## config.mk

```make
export PLATFORM = ihp-sg13g2
export DESIGN_NAME = uart_baud_gen_frac
export DESIGN_NICKNAME = d
export VERILOG_FILES = /design/src/rtl/uart_baud_gen_frac.sv
export SDC_FILE = /design/constraint.sdc
export NUM_CORES = 1
export LEC_CHECK = 0
export BUFFER_PORTS_ARGS = -buffer_cell sg13g2_buf_1
export CAP_MARGIN = 5
export CORE_MARGIN = 17
export CORE_UTILIZATION = 35
export DETAILED_ROUTE_END_ITERATION = 10
export PLACE_DENSITY = 0.59
export SLEW_MARGIN = 10
export SYNTH_ARGS = -nofsm -noshare
export SYNTH_HDL_FRONTEND = slang
export SYNTH_SLANG_ARGS = --single-unit
```

## constraint.sdc

```tcl
create_clock -name clk -period 1.8 [get_ports clk]
set_input_delay 0.09 -clock clk [delete_from_list [all_inputs] [get_ports clk]]
set_output_delay 0.09 -clock clk [all_outputs]
set_load 0.01 [all_outputs]
```

## src/rtl/uart_baud_gen_frac.sv

```systemverilog
// uart_baud_gen_frac
//
// Fractional-divider oversampling baud generator shared by the UART TX and RX.
// One prescaler produces an oversample tick whose period alternates between
// div and div+1 clk cycles. A FRAC_W-bit phase accumulator decides which
// periods get the extra cycle, so the long-run average is div + frac/2^FRAC_W.
// Two phase counters derive the TX bit-boundary strobe and the RX mid-bit
// strobe from the oversample tick. The RX phase can be re-aligned by the
// receiver's start-bit detector.
//
// Ports:
//   clk          system clock
//   rst_n        asynchronous, active-low reset
//   div_int      integer part of the oversample period (clk cycles)
//   div_frac     fractional part of the oversample period (1/2^FRAC_W cycle)
//   cfg_load     pulse: copy div_int/div_frac into the active divisor, restart
//   tx_en        level: enable TX timing
//   rx_en        level: enable RX timing
//   rx_sync      pulse: start-bit detected, restart RX phase
//   ovs_tick     oversample strobe (1 cycle)
//   tx_bit_tick  TX bit-boundary strobe (1 cycle)
//   rx_mid_tick  RX mid-bit sample strobe (1 cycle)
//   cfg_err      level: active integer divisor is below 2, generator halted

module uart_baud_gen_frac #(
  parameter int unsigned DIV_W    = 16,
  parameter int unsigned FRAC_W   = 4,
  parameter int unsigned OVS      = 16,
  parameter int unsigned DEF_DIV  = 78,
  parameter int unsigned DEF_FRAC = 2
) (
  input  logic              clk,
  input  logic              rst_n,
  input  logic [DIV_W-1:0]  div_int,
  input  logic [FRAC_W-1:0] div_frac,
  input  logic              cfg_load,
  input  logic              tx_en,
  input  logic              rx_en,
  input  logic              rx_sync,
  output logic              ovs_tick,
  output logic              tx_bit_tick,
  output logic              rx_mid_tick,
  output logic              cfg_err
);

  localparam int unsigned PH_W = $clog2(OVS);
  localparam logic [PH_W-1:0]   PH_LAST   = PH_W'(OVS - 1);
  localparam logic [PH_W-1:0]   PH_MID_M1 = PH_W'(OVS / 2 - 1);
  localparam logic [DIV_W-1:0]  DEF_DIV_V  = DIV_W'(DEF_DIV);
  localparam logic [FRAC_W-1:0] DEF_FRAC_V = FRAC_W'(DEF_FRAC);
  localparam logic              DEF_ERR    = (DEF_DIV < 2);

  logic [DIV_W-1:0]  div_q,   div_d;
  logic [FRAC_W-1:0] frac_q,  frac_d;
  logic              err_q,   err_d;
  logic [DIV_W-1:0]  pcnt_q,  pcnt_d;
  logic [FRAC_W-1:0] acc_q,   acc_d;
  logic              carry_q, carry_d;
  logic [PH_W-1:0]   tx_ph_q, tx_ph_d;
  logic [PH_W-1:0]   rx_ph_q, rx_ph_d;
  logic              ovs_tick_q, ovs_tick_d;
  logic              tx_tick_q,  tx_tick_d;
  logic              rx_tick_q,  rx_tick_d;

  logic              run;
  logic              wrap;
  logic [DIV_W:0]    limit;
  logic [DIV_W:0]    limit_m1;
  logic [FRAC_W:0]   acc_sum;

  // Period length is div + carry, which can reach 2^DIV_W, so the terminal
  // count is formed one bit wider than pcnt.
  always_comb begin
    run      = (tx_en | rx_en) & ~err_q;
    limit    = {1'b0, div_q} + (DIV_W + 1)'(carry_q);
    limit_m1 = limit - (DIV_W + 1)'(1);
    wrap     = run & ({1'b0, pcnt_q} == limit_m1);
    acc_sum  = {1'b0, acc_q} + {1'b0, frac_q};
  end

  // Next-state logic. cfg_load outranks everything: it restarts all counters
  // and swallows any wrap on the same edge. rx_sync outranks a coincident
  // wrap for the RX phase only; the oversample tick still fires.
  always_comb begin
    div_d      = div_q;
    frac_d     = frac_q;
    err_d      = err_q;
    pcnt_d     = pcnt_q;
    acc_d      = acc_q;
    carry_d    = carry_q;
    tx_ph_d    = tx_ph_q;
    rx_ph_d    = rx_ph_q;
    ovs_tick_d = 1'b0;
    tx_tick_d  = 1'b0;
    rx_tick_d  = 1'b0;

    if (cfg_load) begin
      div_d   = div_int;
      frac_d  = div_frac;
      err_d   = (div_int < DIV_W'(2));
      pcnt_d  = '0;
      acc_d   = '0;
      carry_d = 1'b0;
      tx_ph_d = '0;
      rx_ph_d = '0;
    end else begin
      // Carry is dropped while idle so the first period after enable is div.
      if (!run) begin
        pcnt_d  = '0;
        acc_d   = '0;
        carry_d = 1'b0;
      end else if (wrap) begin
        pcnt_d     = '0;
        acc_d      = acc_sum[FRAC_W-1:0];
        carry_d    = acc_sum[FRAC_W];
        ovs_tick_d = 1'b1;
      end else begin
        pcnt_d = pcnt_q + DIV_W'(1);
      end

      if (!tx_en) begin
        tx_ph_d = '0;
      end else if (wrap) begin
        tx_ph_d   = tx_ph_q + PH_W'(1);
        tx_tick_d = (tx_ph_q == PH_LAST);
      end

      if (!rx_en || rx_sync) begin
        rx_ph_d = '0;
      end else if (wrap) begin
        rx_ph_d   = rx_ph_q + PH_W'(1);
        rx_tick_d = (rx_ph_q == PH_MID_M1);
      end
    end
  end

  // State register; reset restores the default divisor and clears the rest.
  always_ff @(posedge clk or negedge rst_n) begin
    if (!rst_n) begin
      div_q      <= DEF_DIV_V;
      frac_q     <= DEF_FRAC_V;
      err_q      <= DEF_ERR;
      pcnt_q     <= '0;
      acc_q      <= '0;
      carry_q    <= 1'b0;
      tx_ph_q    <= '0;
      rx_ph_q    <= '0;
      ovs_tick_q <= 1'b0;
      tx_tick_q  <= 1'b0;
      rx_tick_q  <= 1'b0;
    end else begin
      div_q      <= div_d;
      frac_q     <= frac_d;
      err_q      <= err_d;
      pcnt_q     <= pcnt_d;
      acc_q      <= acc_d;
      carry_q    <= carry_d;
      tx_ph_q    <= tx_ph_d;
      rx_ph_q    <= rx_ph_d;
      ovs_tick_q <= ovs_tick_d;
      tx_tick_q  <= tx_tick_d;
      rx_tick_q  <= rx_tick_d;
    end
  end

  assign ovs_tick    = ovs_tick_q;
  assign tx_bit_tick = tx_tick_q;
  assign rx_mid_tick = rx_tick_q;
  assign cfg_err     = err_q;

endmodule

```

Yosys cells after proc, flatten, opt, wreduce, memory -nomap -nowiden
Index checks and enable logic that the tools add are counted.
{"block": "word_totals", "register_bits": 53, "in_bits": 26, "out_inout_bits": 4, "wordCells": 54}
{"block": "classes", "n_addsub": 6, "order_cmp": 1, "eq_ne": 5, "muxes": 24, "bitwise": 4, "reduce_logical": 3}
{"cell": "16-bit two-way mux", "n": 3}
{"cell": "4-bit two-way mux", "n": 9}
{"cell": "16-bit by 1-bit adder with 17-bit output", "n": 1}
{"cell": "16-bit by 17-bit equality test with 1-bit output", "n": 1}
{"cell": "17-bit by 1-bit subtractor with 17-bit output, second input constant", "n": 1}
{"cell": "16-bit by 1-bit adder with 16-bit output, second input constant", "n": 1}
{"cell": "16-bit by 2-bit less-than comparator with 1-bit output, second input constant", "n": 1}
{"cell": "1-bit two-way mux", "n": 12}
{"cell": "4-bit by 1-bit adder with 4-bit output, second input constant", "n": 2}
{"cell": "3-bit by 2-bit != test with 1-bit output, second input constant", "n": 2}
{"cell": "4-bit by 4-bit adder with 5-bit output", "n": 1}
{"cell": "4-bit by 3-bit equality test with 1-bit output, second input constant", "n": 1}
{"cell": "4-bit equality test, second input constant", "n": 1}
{"cell": "3-bit nonzero test", "n": 1}
{"cell": "1-bit AND", "n": 2}
{"cell": "1-bit zero test", "n": 1}
{"cell": "1-bit logical OR", "n": 1}
{"cell": "1-bit inverter", "n": 1}
{"cell": "1-bit bitwise OR", "n": 1}

Logic depth before layout (Yosys ltp)
Gate-level depths: netlist of run 1.
{"block": "depth", "ltp_word": 7, "ltp_mapped": 10, "mapped_depth_nobuf": 7}

Worst setup path before layout of run 1
OpenSTA, ideal clock, no wires.
{"block": "synth_timing", "kind": "reg-to-reg", "startpoint": "register div_q[0]", "endpoint": "register acc_q[0]", "setup_ns": 0.118, "arrival_ns": 1.340, "t_required_ns": 1.682, "path_slack_ns": 0.343, "stages_incl_launch_ff": 9, "path_buffers": 1, "period_less_slack_ns": 1.457, "cell_sequence": "dfrbpq_1 or2_2 nor3_2 nand4_1 a221oi_1 and4_1 buf_8 nand4_1 mux2_1"}
{"block": "synth_between", "elab_chain_cells": 5}
{"element": "start: declaration", "line": "53", "source": "logic [DIV_W-1:0] div_q, div_d;"}
{"element": "start signal: assignment", "line": "152", "source": "div_q <= div_d;"}
{"element": "16-bit by 1-bit adder with 17-bit output", "line": "75", "source": "limit = {1'b0, div_q} + (DIV_W + 1)'(carry_q);"}
{"element": "17-bit by 1-bit subtractor with 17-bit output", "line": "76", "source": "limit_m1 = limit - (DIV_W + 1)'(1);"}
{"element": "16-bit by 17-bit equality test with 1-bit output", "line": "77", "source": "wrap = run & ({1'b0, pcnt_q} == limit_m1);"}
{"element": "1-bit AND", "line": "77"}
{"element": "3-bit by 2-bit != test with 1-bit output (no source line)"}
{"element": "end signal: assignment", "line": "144", "source": "acc_q <= '0;"}
{"element": "end signal: assignment", "line": "156", "source": "acc_q <= acc_d;"}
{"element": "end: declaration", "line": "57", "source": "logic [FRAC_W-1:0] acc_q, acc_d;"}
No other way between the ends.
A chain may end at the register's enable or synchronous reset.

Worst setup path after layout of run 1
{"block": "layout_timing", "startpoint": "register div_q[0]", "endpoint": "register acc_q[1]"}
Same word-level chain as after synthesis.

==> impl_summary.md, run 1 <==
Timing
For the pin with the worst max-slew slack, the measured transition is 0.245 ns. The part of the cycle the worst path needs is 94.1%. The setup total negative slack is 0 ns. Between clock sinks in the finished design, the worst skew comes to 0.00319 ns. For this run, the top clock speed supported by timing is 591 MHz. The count of final hold-check violations is 0. The number of setup violations in the final report is 0.

The tightest hold path in the finished design has a slack of 0.0344 ns. The clock period minus worst slack is 1.69 ns. The final max-slew violation count was 0. In this run the tightest slew margin relative to its limit is 90.2%. The max-fanout violation count was 0.

Floorplanning
Pin placement for this block handled 30 I/O pins. From bottom edge to top edge, the die measures 162 µm. The floorplan step defined a die boundary enclosing 26200 µm².

From left edge to right edge, the die measures 162 µm. The cell row count is 33. Once the floorplan was initialized, standard cells occupied 36.1% of the core. The number of tap cells inserted is 0. In this run the standard cell core region covers 15900 µm².

Synth
The number of register bits inferred by synthesis is 53. The number of warnings issued by yosys is 1. The share of the synthesized area in the top cell type is 45.3%. The cell count after synthesis is 339. Among all flip-flop cells after synthesis, the most frequent one is sg13g2_dfrbpq_1. The cell area after synthesis is 5730 µm². In this run, distinct cell masters in the synthesized netlist total 33. The dominant cell type by area after synthesis is sg13g2_dfrbpq_1. The post-synthesis average cell area is 16.9 µm².

Sorting the synthesized cells by area gives the leading types as sg13g2_dfrbpq_1 (45%), sg13g2_mux2_1 (9.2%), sg13g2_nand4_1 (4.9%), sg13g2_xnor2_1 (4.1%), sg13g2_nor3_1 (4.0%). The number of nets in the synthesized netlist is 365. Summing the sequential cell areas from Yosys gives 45.3% of the chip area.

Final layout
The layout cell share with drive strength beyond 1 is 7.32%. Measured on the finished design, the core utilization comes to 40.1%. The final antenna diode count is 0. The filler cells instantiated in the layout total 1007. The relative area change from synthesis to final layout is 11.2%. The most common library cell in the layout ignoring fill and taps is sg13g2_buf_1. The net count of the finished layout is 435. Leaving out fill and tap cells, the most frequent cells in the layout are sg13g2_buf_1 (59), sg13g2_dfrbpq_1 (51), sg13g2_mux2_1 (29). The count of non-filler cells in the finished layout is 410.

GRT
The number of antenna violations at the first check in global routing is 0. The total track usage is 5.63%. Global routing finished with a remaining overflow of 0. The first global-routing pass estimated 17.0 mm of wire. The via count of the first global-routing pass is 2686. The maximum number of pins on one net before global-route repair is 9.

Route
The Metal3 routed wirelength is 4.61 mm. The Metal4 wire length is 418 µm. The detail route stage leaves a number of antenna-violating nets equal to 0. Detailed routing inserted a total of 2676 vias. The count of routing violations after the opening detailed-route iteration is 139. For this run, design rule violations remaining after detail routing come to 0.

The total wire length after detailed routing is 10.5 mm. Before antenna repair, the detailed router went through 4 iterations. The via count normalized by instance count is 6.53.

Dividing the detail-routed wire length by the instance count gives 25.6 µm. The detailed router put a total of 5.46 mm of wire on Metal2.

CTS
Clock latency on the worst-skew pair, taken at its later pin, is 0.23 ns. Counting along the longest clock path gives a buffer depth of 2. The clock-pin slew reported for the worst setup and hold paths after clock tree synthesis is 0.05 ns.

The CTS buffer count is 9. TritonCTS built the clock tree. The H-tree was split into 3 levels. Counting every sink on the clock net gives 53. The clock tree root buffer cell is sg13g2_buf_4.

Power
IR analysis of the VDD net gives a maximum drop of 3000 µV. Summed over all nets, the switching power comes to 0.412 mW. The part of the power in the clock network is 18.9%. The share of total power in combinational logic is 9.6%. The design draws 2.33 mW. Registers are responsible for 71.5% of the overall power. Cell internal power was estimated by the tool at 1.92 mW. Dividing total power by cell area gives a power density of 366 nW/µm². For this design the static power due to leakage is 615 nW. The fraction of power spent switching nets is 17.7%.

Critical path
Of all nets on the critical path, the largest fanout is 5. In this run the critical register-to-register path is launched from div_q[0]. The beginning of the critical path is div_q[0]. STA puts the critical path data required time at 1.92 ns.

The worst setup path is launched from a register. The capturing element type of the critical path is a register. The endpoint arrival time on the critical path is 1.81 ns. The path type of the worst setup path is reg -> reg.

Status
The run finished with clean final reports.

Place
During placement, the flow inserted port buffers numbering 29. The number of instances in the placed design is 382. The HPWL after detailed placement is 8.02 mm. The last weighted congestion value of the routability-driven placer is 0.513.

Run
The tool flagged a number of max-cap violations equal to 0.

Min path
The path category of the worst min-delay check is in -> reg. The launch instance of the worst min-delay path is div_int[15].
Yosys cell counts, types with 10 or more instances:
cell and count:
sg13g2_nor3_1 25, sg13g2_xor2_1 12, sg13g2_xnor2_1 16, sg13g2_nand4_1 26, sg13g2_nand2_1 18, sg13g2_and2_1 23, sg13g2_nor2b_1 12, sg13g2_o21ai_1 10
sg13g2_dfrbpq_1 53, sg13g2_a21oi_1 10, sg13g2_mux2_1 29, sg13g2_nor2_1 27
power groups by stage:
stage          sequential, mW  clock (mW)  combinational [mW]
3_3_place_gp             1.68           0               0.206
3_5_place_dp             1.69           0               0.209
4_1_cts                  1.66       0.459               0.215
5_1_grt                  1.67       0.499               0.251
6_report                 1.67       0.440               0.224
2_1_floorplan            1.67           0               0.139
final cells by class:
type                            instances  area (µm²)  area share (%)
Clock buffer                            9         131            2.05
Multi-Input combinational cell        267        3000            47.1
Timing Repair Buffer                   72         588            9.24
Clock inverter                          3        16.3           0.257
Inverter                                6        32.7           0.513
Sequential cell                        53        2600            40.8
sequential cells by signal (all words and copies together), names as in the netlist:
name         cells
rx_mid_tick      1
div_q           16
carry_q          1
acc_q            4
frac_q           4
rx_ph_q          4
tx_ph_q          4
tx_bit_tick      1
cfg_err          1
pcnt_q          16
ovs_tick         1
timing repair:
action | in CTS | in global routing
pin swaps | 1 | 4
setup buffers | 3 | 8
endpoints found under the hold margin | 4 | 1
resized for setup | 2 | 7
endpoints found under the setup margin | 6 | 31
hold buffers | 4 | 1
path summary, 6_finish.rpt:
kind / slack (ns) / endpoint / depth (start not counted)
max: 0.11 / acc_q[1] / 9
min: 0.03 / div_q[15] / 3
max reg2reg: 0.11 / acc_q[1] / 9
min reg2reg: 0.33 / frac_q[1] / 2
max in group asynchronous: 1.11 / acc_q[3] / 3
min in group asynchronous: 0.16 / pcnt_q[1] / 1
layer usage:
| metal | up-vias | GRT usage, % | part of all wire (%) |
|---|---|---|---|
| Metal3 | 49 | 8.75 | 44 |
| Metal4 | 0 | 0.262 | 4.0 |
| Metal5 | - | 0 | 0 |
| Metal1 | 1402 | - | - |
| Metal2 | 1225 | 14.1 | 52 |
logic make-up after synthesis:
family	after synthesis	synth area share, %
flip-flops	53	45.3
buffers and inverters	19	2.63
multiplexers	29	9.19
AO/OA/AOI/OAI	25	4.24
AND/OR/NAND/NOR	185	31.5
XOR/XNOR	28	7.10
per-stage QoR:
stage / setup WS (ns) / instance area [µm²]
6_report: 0.107 / 6360
3_3_place_gp: 0.0677 / 6020
4_1_cts: 0.0301 / 6260
5_1_grt: -0.00850 / 6360
2_1_floorplan: 0.343 / 5730
3_5_place_dp: -0.0140 / 6020
critical path, stage by stage, from the launching register on:
cell and delay [ns]:
sg13g2_dfrbpq_1 0.22, sg13g2_or2_2 0.19, sg13g2_nor3_2 0.14, sg13g2_nand4_1 0.11, sg13g2_buf_2 0.11, sg13g2_a221oi_1 0.15
sg13g2_and4_2 0.23, sg13g2_buf_2 0.10, sg13g2_nand4_1 0.15, sg13g2_mux2_1 0.18
No activity file was read; power rests on OpenSTA's default activity.
==> inputs of run 2 (changes only) <==
--- a/config.mk
+++ b/config.mk
@@ -5,12 +5,13 @@
 export SDC_FILE = /design/constraint.sdc
 export NUM_CORES = 1
 export LEC_CHECK = 0
+export ABC_AREA = 1
 export BUFFER_PORTS_ARGS = -buffer_cell sg13g2_buf_1
 export CAP_MARGIN = 5
 export CORE_MARGIN = 17
-export CORE_UTILIZATION = 35
+export CORE_UTILIZATION = 59
 export DETAILED_ROUTE_END_ITERATION = 10
-export PLACE_DENSITY = 0.59
+export PLACE_DENSITY = 0.88
 export SLEW_MARGIN = 10
 export SYNTH_ARGS = -nofsm -noshare
 export SYNTH_HDL_FRONTEND = slang
==> run 2 against run 1 <==
  * The flow now finishes with violations (negative setup slack)
  * First-iteration DRC count up 8.6%
  * Sequential power about the same
  * Design area shrank 0.57%
==> impl_summary.md, run 2 <==
Synth
The number of library cell types mapped by synthesis is 26 (-21%). The cell area after synthesis is 5480 µm² (-4.3%). Counting instances in the post-synthesis netlist gives the leading cell types as sg13g2_nand2_1 (94), sg13g2_dfrbpq_1 (53), sg13g2_nor2_1 (49).

The number of warnings issued by yosys is 1 (unchanged). The number of nets in the synthesized netlist is 408 (+12%). The post-synthesis average cell area is 14.3 µm² (-15%).

The cell count after synthesis is 382 (+13%). The number of register bits inferred by synthesis was 53 (unchanged). The most common cell in the synthesized netlist is sg13g2_nand2_1. The portion of the post-synthesis area used by sequential elements is 47.4% (+2.0 points).

After synthesis, the cell types taking the most area are sg13g2_dfrbpq_1 (47%), sg13g2_nand2_1 (12%), sg13g2_nor2_1 (6.5%), sg13g2_nand3_1 (5.0%), sg13g2_nor3_2 (4.8%). The share of the synthesized area in the top cell type came to 47.4% (+2.0 points). In the synthesized netlist the dominant register cell turns out to be sg13g2_dfrbpq_1. The dominant cell type by area after synthesis is sg13g2_dfrbpq_1.

Final layout
In the final layout, the registers with the most flip-flops are div_q: 16 flops, pcnt_q: 16 flops. The final antenna diode count came to 0 (unchanged). The count of fill cells added during filler insertion is 403 (-60%). The layout cell share with drive strength beyond 1 came to 15.6% (+8.3 points). The top cell types in the final layout, fill and taps aside, are sg13g2_nand2_1 (83), sg13g2_buf_1 (75), sg13g2_dfrbpq_1 (51).

The area of all placed cells without fillers was 6330 µm² (-0.57%). The area growth from synthesis to layout is 15.5%. The net count of the finished layout is 494 (+14%). The library cell used most frequently in the layout, excluding fill and tap cells, is sg13g2_nand2_1.

Power
The peak supply drop is 3910 µV (+30%). The cell area power density is 383 nW/µm² (+4.6%). The leakage power of the design is 181 nW (-71%).

Timing
The final max-slew violation count is 0 (unchanged). The slew at the pin closest to its max-slew limit was 0.458 ns (+0.213 ns). The post-layout worst setup margin was -0.179 ns (-0.285 ns). The final worst clock skew was 0.00532 ns (+0.00212 ns). The max-fanout violation count is 0 (unchanged). The headroom to the max-slew limit came to 81.7% (-8.5 points). The maximum achievable frequency is 505 MHz (-14%). Setup repair after global routing could not meet its margin everywhere. The count of final hold-check violations is 0 (unchanged).

The clock period minus worst slack is 1.98 ns (+0.285 ns). The number of setup violations in the final report is 32 (+32). The part of the cycle the worst path needs is 110% (+16 points). The setup total negative slack is -4.45 ns (-4.45 ns).

Floorplanning
The width of the chip is 130 µm (-19%). The placeable core area is 8710 µm² (-45%). The area of the die is 17000 µm² (-35%). The die height is 130 µm (-19%). The number of top-level design ports is 30 (unchanged). The number of tap cells inserted was 0 (unchanged).

The starting density of the core came to 62.9% (+27 points). The cell row count was 24 (-27%).

Route
The first-pass detailed-route iteration total is 4 (unchanged). The Metal4 wire length is 595 µm (+42%). The wire length on Metal2 came to 4.89 mm (-10%). The via count normalized by instance count is 5.63 (-14%). The per-cell routed wire length is 20.2 µm (-21%). The count of routing violations after the opening detailed-route iteration came to 151 (+8.6%). The count of antenna-violating nets left after detailed routing is 0 (unchanged). The Metal3 routed wirelength came to 4.06 mm (-12%). The number of remaining DRC errors is 0 (unchanged). The routed via count is 2662 (-0.52%).

The total wire length after detailed routing is 9.55 mm (-8.9%).

Place
The number of port buffers is 29 (unchanged). The instance area at placement came to 5980 µm² (-0.63%). The last weighted congestion value of the routability-driven placer was 0.502 (-2.2%). The HPWL after detailed placement is 7.60 mm (-5.1%).

Critical path
The capturing element type of the critical path is a register. The maximum fanout along the worst path is 8 (+3). The buffers plus inverters on the worst setup path is 3 (+1). Traced cell by cell, the critical path runs through nor2_2 > buf_1 > nand3_1 > nor2_2 > nand2_2 > nand2_1 > nand2_2 > xnor2_1 > nand2_1 > nor2b_1 > nand3_1 > nor2b_2 > nand3_1 > nor3_2 > nand3_1 > buf_4 > nand2_2 > buf_8 > nand2_2 > nand2_2. The cell class contributing the biggest share of worst-path delay is simple AND/OR/NAND/NOR gates. The path type of the worst setup path is reg -> reg. The delay contributed by the slowest stage of the critical path is 0.20 ns (-0.03 ns). The required time of the critical path was 1.91 ns (about the same). The worst setup path is launched from a register.

For this design, the slowest cell found on the critical path is sg13g2_dfrbpq_2. By instance count, the cell type seen most on the critical path is sg13g2_nand2_2. The endpoint arrival time on the critical path is 2.09 ns (+0.28 ns).

CTS
The clock-pin slew reported for the worst setup and hold paths after clock tree synthesis is 0.05 ns (about the same). The tree is rooted in a sg13g2_buf_4. The source-to-sink clock delay at the later pin of the worst-skew pair came to 0.23 ns (about the same). The depth of the CTS H-tree was 3 (unchanged). TritonCTS built the clock tree.

The CTS buffer count is 9 (unchanged). The buffer levels on the longest clock path is 2 (unchanged). The CTS sink count came to 53 (unchanged).

Min path
The path class of the tightest hold or removal check is in -> reg.

Status
The final reports fail on negative setup slack. The run finished, with violations left.

GRT
The total track usage came to 7.87% (+2.2 points). The maximum number of pins on one net before global-route repair came to 9 (unchanged). The residual overflow from global routing came to 0 (unchanged).

The via count of the first global-routing pass came to 2599 (-3.2%). The number of antenna violations at the first check in global routing is 0 (unchanged). The global-route wire length before repair was 15.4 mm (-9.1%).

Run
The total of max-cap violations is 0 (unchanged).
run 2: what timing repair did:
action,4_1_cts,5_1_grt
resized for setup,11,15
hold buffers,2,0
pin swaps,5,6
endpoints found under the hold margin,2,0
setup endpoints to repair,32,32
gates cloned,0,0
setup buffers,3,3
run 2: layout make-up:
cell class	instances	area, µm²	area share, %
multi-input cells	276	2630	41.5
flip-flops and latches	53	2600	41.1
repair buffers	83	679	10.7
inverters	45	247	3.90
clock buffers	13	160	2.52
clock inverters	3	16.3	0.258
run 2: stage by stage:
| stage | hold slack (ns) | instances | total power, mW | setup WS (ns) | utilization (%) |
|---|---|---|---|---|---|
| after detailed placement | 0.232 | 450 | 1.95 | -0.151 | 68.7 |
| after global routing | 0.0118 | 473 | 2.51 | -0.379 | 72.7 |
| after floorplan | 0.162 | 382 | 1.86 | -0.0549 | - |
| after CTS | 0.0221 | 470 | 2.42 | -0.136 | 71.7 |
| after global placement | 0.222 | 450 | 1.94 | -0.0615 | 68.7 |
| final | 0.0355 | 473 | 2.42 | -0.179 | 72.7 |
run 2: per-layer routing:
metal / share of wire (%) / GRT usage (%)
Metal5: 0 / 0
Metal4: 6.2 / 0.165
Metal3: 43 / 11.9
Metal2: 51 / 20.5
run 2: path summary, 6_finish.rpt:
path,cells after the start,slack (ns),start,endpoint
setup reg to reg,20,-0.18,div_q[0],carry_q
max in group asynchronous,3,1.06,rst_n,cfg_err
min in group asynchronous,1,0.19,rst_n,tx_ph_q[2]
hold / removal,3,0.04,div_int[10],div_q[10]
hold reg to reg,2,0.32,rx_ph_q[2],rx_ph_q[2]
setup / recovery,20,-0.18,div_q[0],carry_q
run 2: report_power, final:
part | internal, mW | switching (mW) | total (mW)
Combinational | 0.114 | 0.147 | 0.261
Clock | 0.215 | 0.263 | 0.478
Sequential | 1.65 | 0.0350 | 1.69
Total | 1.98 | 0.445 | 2.42
run 2: cells by family (layout without fill, tap and decap cells):
family | after synthesis | count (layout) | share of synthesized area [%]
buffers and inverters | 53 | 144 | 6.42
multiplexers | 5 | 5 | 1.66
flip-flops | 53 | 53 | 47.4
AND/OR/NAND/NOR | 232 | 232 | 36.6
AO/OA/AOI/OAI | 25 | 25 | 4.21
XOR/XNOR | 14 | 14 | 3.71
run 2: tightest hold or removal path: cells and delay by family:
kind,cells,cell delay [ns]
buffers and inverters,1,0.06
AO/OA/AOI/OAI,1,0.04
AND/OR/NAND/NOR,1,0.04
==> inputs of run 3 (changes only) <==
--- a/config.mk
+++ b/config.mk
@@ -11,7 +11,7 @@
 export CORE_MARGIN = 17
 export CORE_UTILIZATION = 59
 export DETAILED_ROUTE_END_ITERATION = 10
-export PLACE_DENSITY = 0.88
+export PLACE_DENSITY_LB_ADDON = 0.12
 export SLEW_MARGIN = 10
 export SYNTH_ARGS = -nofsm -noshare
 export SYNTH_HDL_FRONTEND = slang
==> run 3 against run 2 <==
  * Register-to-register slack got worse by 0.06 ns
  * Largest cell class unchanged
  * Non-clock buffer count increased by 14
  * Fmax decreased by 2.9%
  * Clock power about the same
  * The flow still finishes with violations (negative setup slack)
  * Worst hold slack got worse by 0.016 ns
  * Flip-flop and latch count unchanged
  * Design area increased by 5.5%
  * Utilization increased by 4.0 points
  * Sequential power about the same
==> impl_summary.md, run 3 (synthesized netlist as in run 2, its figures left out) <==
Status
The run finished, with violations left. The final reports fail on negative setup slack.

Critical path
The endpoint arrival time on the critical path was 2.16 ns (+0.07 ns). The logic depth of the worst register-to-register path was 20 (unchanged). The maximum fanout along the worst path came to 6 (-2). The path type of the worst setup path is reg -> reg. The required time of the critical path came to 1.92 ns (about the same). In this run the critical register-to-register path is launched from carry_q. The slack of the worst reg-to-reg path came to -0.24 ns (-0.06 ns). The capturing element type of the critical path is a register. The startpoint type of the worst setup path is a register. The destination of the worst register-to-register timing path is carry_q.

Route
The first-pass detailed-route iteration total came to 4 (unchanged). The count of antenna-violating nets left after detailed routing is 0 (unchanged). The via count normalized by instance count is 5.67 (+0.81%).

The routed via count is 2763 (+3.8%). The total wire length after detailed routing is 9.88 mm (+3.4%). The per-cell routed wire length was 20.3 µm (+0.44%).

The number of remaining DRC errors was 0 (unchanged). The count of routing violations after the opening detailed-route iteration is 208 (+38%).

Timing
The number of setup violations in the final report is 32 (unchanged). The part of the cycle the worst path needs is 113% (+3.3 points). The headroom to the max-slew limit is 79.8% (-2.0 points). The count of final hold-check violations is 0 (unchanged). The maximum achievable frequency came to 491 MHz (-2.9%). The slew at the pin closest to its max-slew limit is 0.507 ns (+0.0490 ns). The final worst clock skew is 0.00926 ns (+0.00395 ns). The post-layout worst setup margin is -0.238 ns (-0.0592 ns). Setup repair after global routing could not meet its margin everywhere. The clock period minus worst slack is 2.04 ns (+0.0592 ns). The setup total negative slack is -6.27 ns (-1.82 ns).

The max-fanout violation count is 0 (unchanged). The worst slack on hold paths is 0.0197 ns (-0.0158 ns). The final max-slew violation count is 0 (unchanged).

Power
The leakage power of the design is 174 nW (-4.1%). The internal power of the cells was 2.01 mW (+1.5%). The peak supply drop came to 4830 µV (+23%). The power spent charging and discharging nets is 0.452 mW (+1.5%). The cell area power density is 369 nW/µm² (-3.8%).

The part of the power in the clock network came to 19.3% (-0.4 points). The share of total power in combinational logic is 12.2% (+1.4 points). The fraction of power spent switching nets is 18.4% (about the same). The fraction of power consumed by sequential logic is 68.5% (-1.0 points).

Min path
The launch instance of the worst min-delay path is div_int[10]. The worst hold path terminates at div_q[10]. The count of cells along the worst hold path is 3 (unchanged). The path category of the worst min-delay check is in -> reg.

CTS
The depth of the CTS H-tree was 3 (unchanged). The CTS buffer count came to 9 (unchanged). The buffer levels on the longest clock path is 2 (unchanged). The source-to-sink clock delay at the later pin of the worst-skew pair is 0.24 ns (about the same). The CTS sink count is 53 (unchanged).

The clock-pin slew reported for the worst setup and hold paths after clock tree synthesis was 0.06 ns (about the same). TritonCTS built the clock tree. The clock tree root buffer cell is sg13g2_buf_4.

Floorplanning
The placeable core area is 8710 µm² (unchanged). The width of the chip is 130 µm (unchanged). The cell row count is 24 (unchanged). The number of top-level design ports is 30 (unchanged).

The starting density of the core was 62.9% (unchanged). The area of the die is 17000 µm² (unchanged). The die height came to 130 µm (unchanged). The number of tap cells inserted is 0 (unchanged).

Final layout
The layout cell share with drive strength beyond 1 is 17.9% (+2.2 points). The relative area change from synthesis to final layout is 21.8%. The top cell types in the final layout, fill and taps aside, are sg13g2_nand2_1 (81), sg13g2_buf_1 (81), sg13g2_dfrbpq_1 (50).

The net count of the finished layout is 508 (+2.8%). The final antenna diode count is 0 (unchanged). The area of all placed cells without fillers came to 6680 µm² (+5.5%). In the final layout, the registers with the most flip-flops are div_q: 16 flops, pcnt_q: 16 flops.

Place
The worst slack after detailed placement is -0.178 ns (-0.0267 ns). The instance area at placement is 6050 µm² (+1.1%). The last weighted congestion value of the routability-driven placer came to 0.486 (-3.2%).

The HPWL after detailed placement is 7.32 mm (-3.8%). The number of port buffers is 29 (unchanged).

GRT
The residual overflow from global routing came to 0 (unchanged). The maximum number of pins on one net before global-route repair is 9 (unchanged). The total track usage came to 7.79% (-0.083 points). The global-route wire length before repair came to 15.4 mm (-0.61%). The via count of the first global-routing pass was 2751 (+5.8%). The number of antenna violations at the first check in global routing came to 0 (unchanged).

Run
The total of max-cap violations is 0 (unchanged).
run 3: cell types whose count changed in the layout (fill, tap and decap cells not counted), sizes merged:
cell,previous run,this run
buf,94,108
run 3: through the flow:
stage | total power [mW] | instances | util (%)
4_1_cts | 2.43 | 482 | 73.0
2_1_floorplan | 1.86 | 382 | -
5_1_grt | 2.55 | 487 | 76.6
6_report | 2.46 | 487 | 76.6
3_3_place_gp | 1.94 | 457 | 69.5
3_5_place_dp | 1.95 | 457 | 69.5
run 3: power groups by stage:
stage | clock network (mW) | registers, mW | logic (mW)
after floorplan | 0 | 1.70 | 0.163
after global placement | 0 | 1.71 | 0.238
after detailed placement | 0 | 1.71 | 0.245
after CTS | 0.485 | 1.68 | 0.259
after global routing | 0.526 | 1.69 | 0.330
final | 0.476 | 1.69 | 0.299
run 3: cell type report:
type / instances / area (µm²)
clock inverter: 3 / 16.3
fill: 359 / 2030
sequential: 53 / 2600
timing repair buffer: 97 / 1010
clock buffer: 13 / 160
inverter: 45 / 247
multi-input combinational: 276 / 2640
run 3: worst max path at each step:
stage               startpoint          to  slack (ns)  depth (start not counted)
finish                 carry_q     carry_q       -0.24                         20
global route           carry_q  rx_ph_q[1]       -0.46                         20
CTS                   div_q[0]     carry_q       -0.14                         17
detailed placement    div_q[0]  tx_ph_q[3]       -0.18                         17
global placement      div_q[0]  tx_ph_q[3]       -0.14                         17
floorplan             div_q[0]    acc_q[0]       -0.05                         17
run 3: what timing repair did:
action | 4_1_cts | 5_1_grt
gates resized for setup | 12 | 34
endpoints found under the hold margin | 2 | 0
endpoints found under the setup margin | 32 | 32
setup buffers | 10 | 7
hold buffers | 2 | 0
pin swaps | 13 | 23
run 3: per-layer routing:
metal | wire [µm] | vias to the layer above | GRT usage (%)
Metal4 | 381 | 0 | 0.138
Metal1 | - | 1464 | -
Metal2 | 5330 | 1219 | 20.2
Metal3 | 4170 | 80 | 11.9
Metal5 | 0 | - | 0
run 3: critical path: stages, from the launching register on:
cell	delay, ns
sg13g2_dfrbpq_2	0.19
sg13g2_nor2_2	0.07
sg13g2_buf_2	0.08
sg13g2_nand3_1	0.14
sg13g2_buf_1	0.11
sg13g2_nand2_1	0.04
sg13g2_nand2_1	0.07
sg13g2_xnor2_1	0.08
sg13g2_nand2_1	0.07
sg13g2_nor2_2	0.06
sg13g2_nand2_2	0.05
sg13g2_nor2b_2	0.05
sg13g2_nand3_1	0.08
sg13g2_nor2b_1	0.07
sg13g2_nand3_1	0.13
sg13g2_nor3_2	0.12
sg13g2_nand3_1	0.17
sg13g2_buf_4	0.15
sg13g2_buf_1	0.09
sg13g2_nand3_1	0.05
sg13g2_nand2_2	0.05
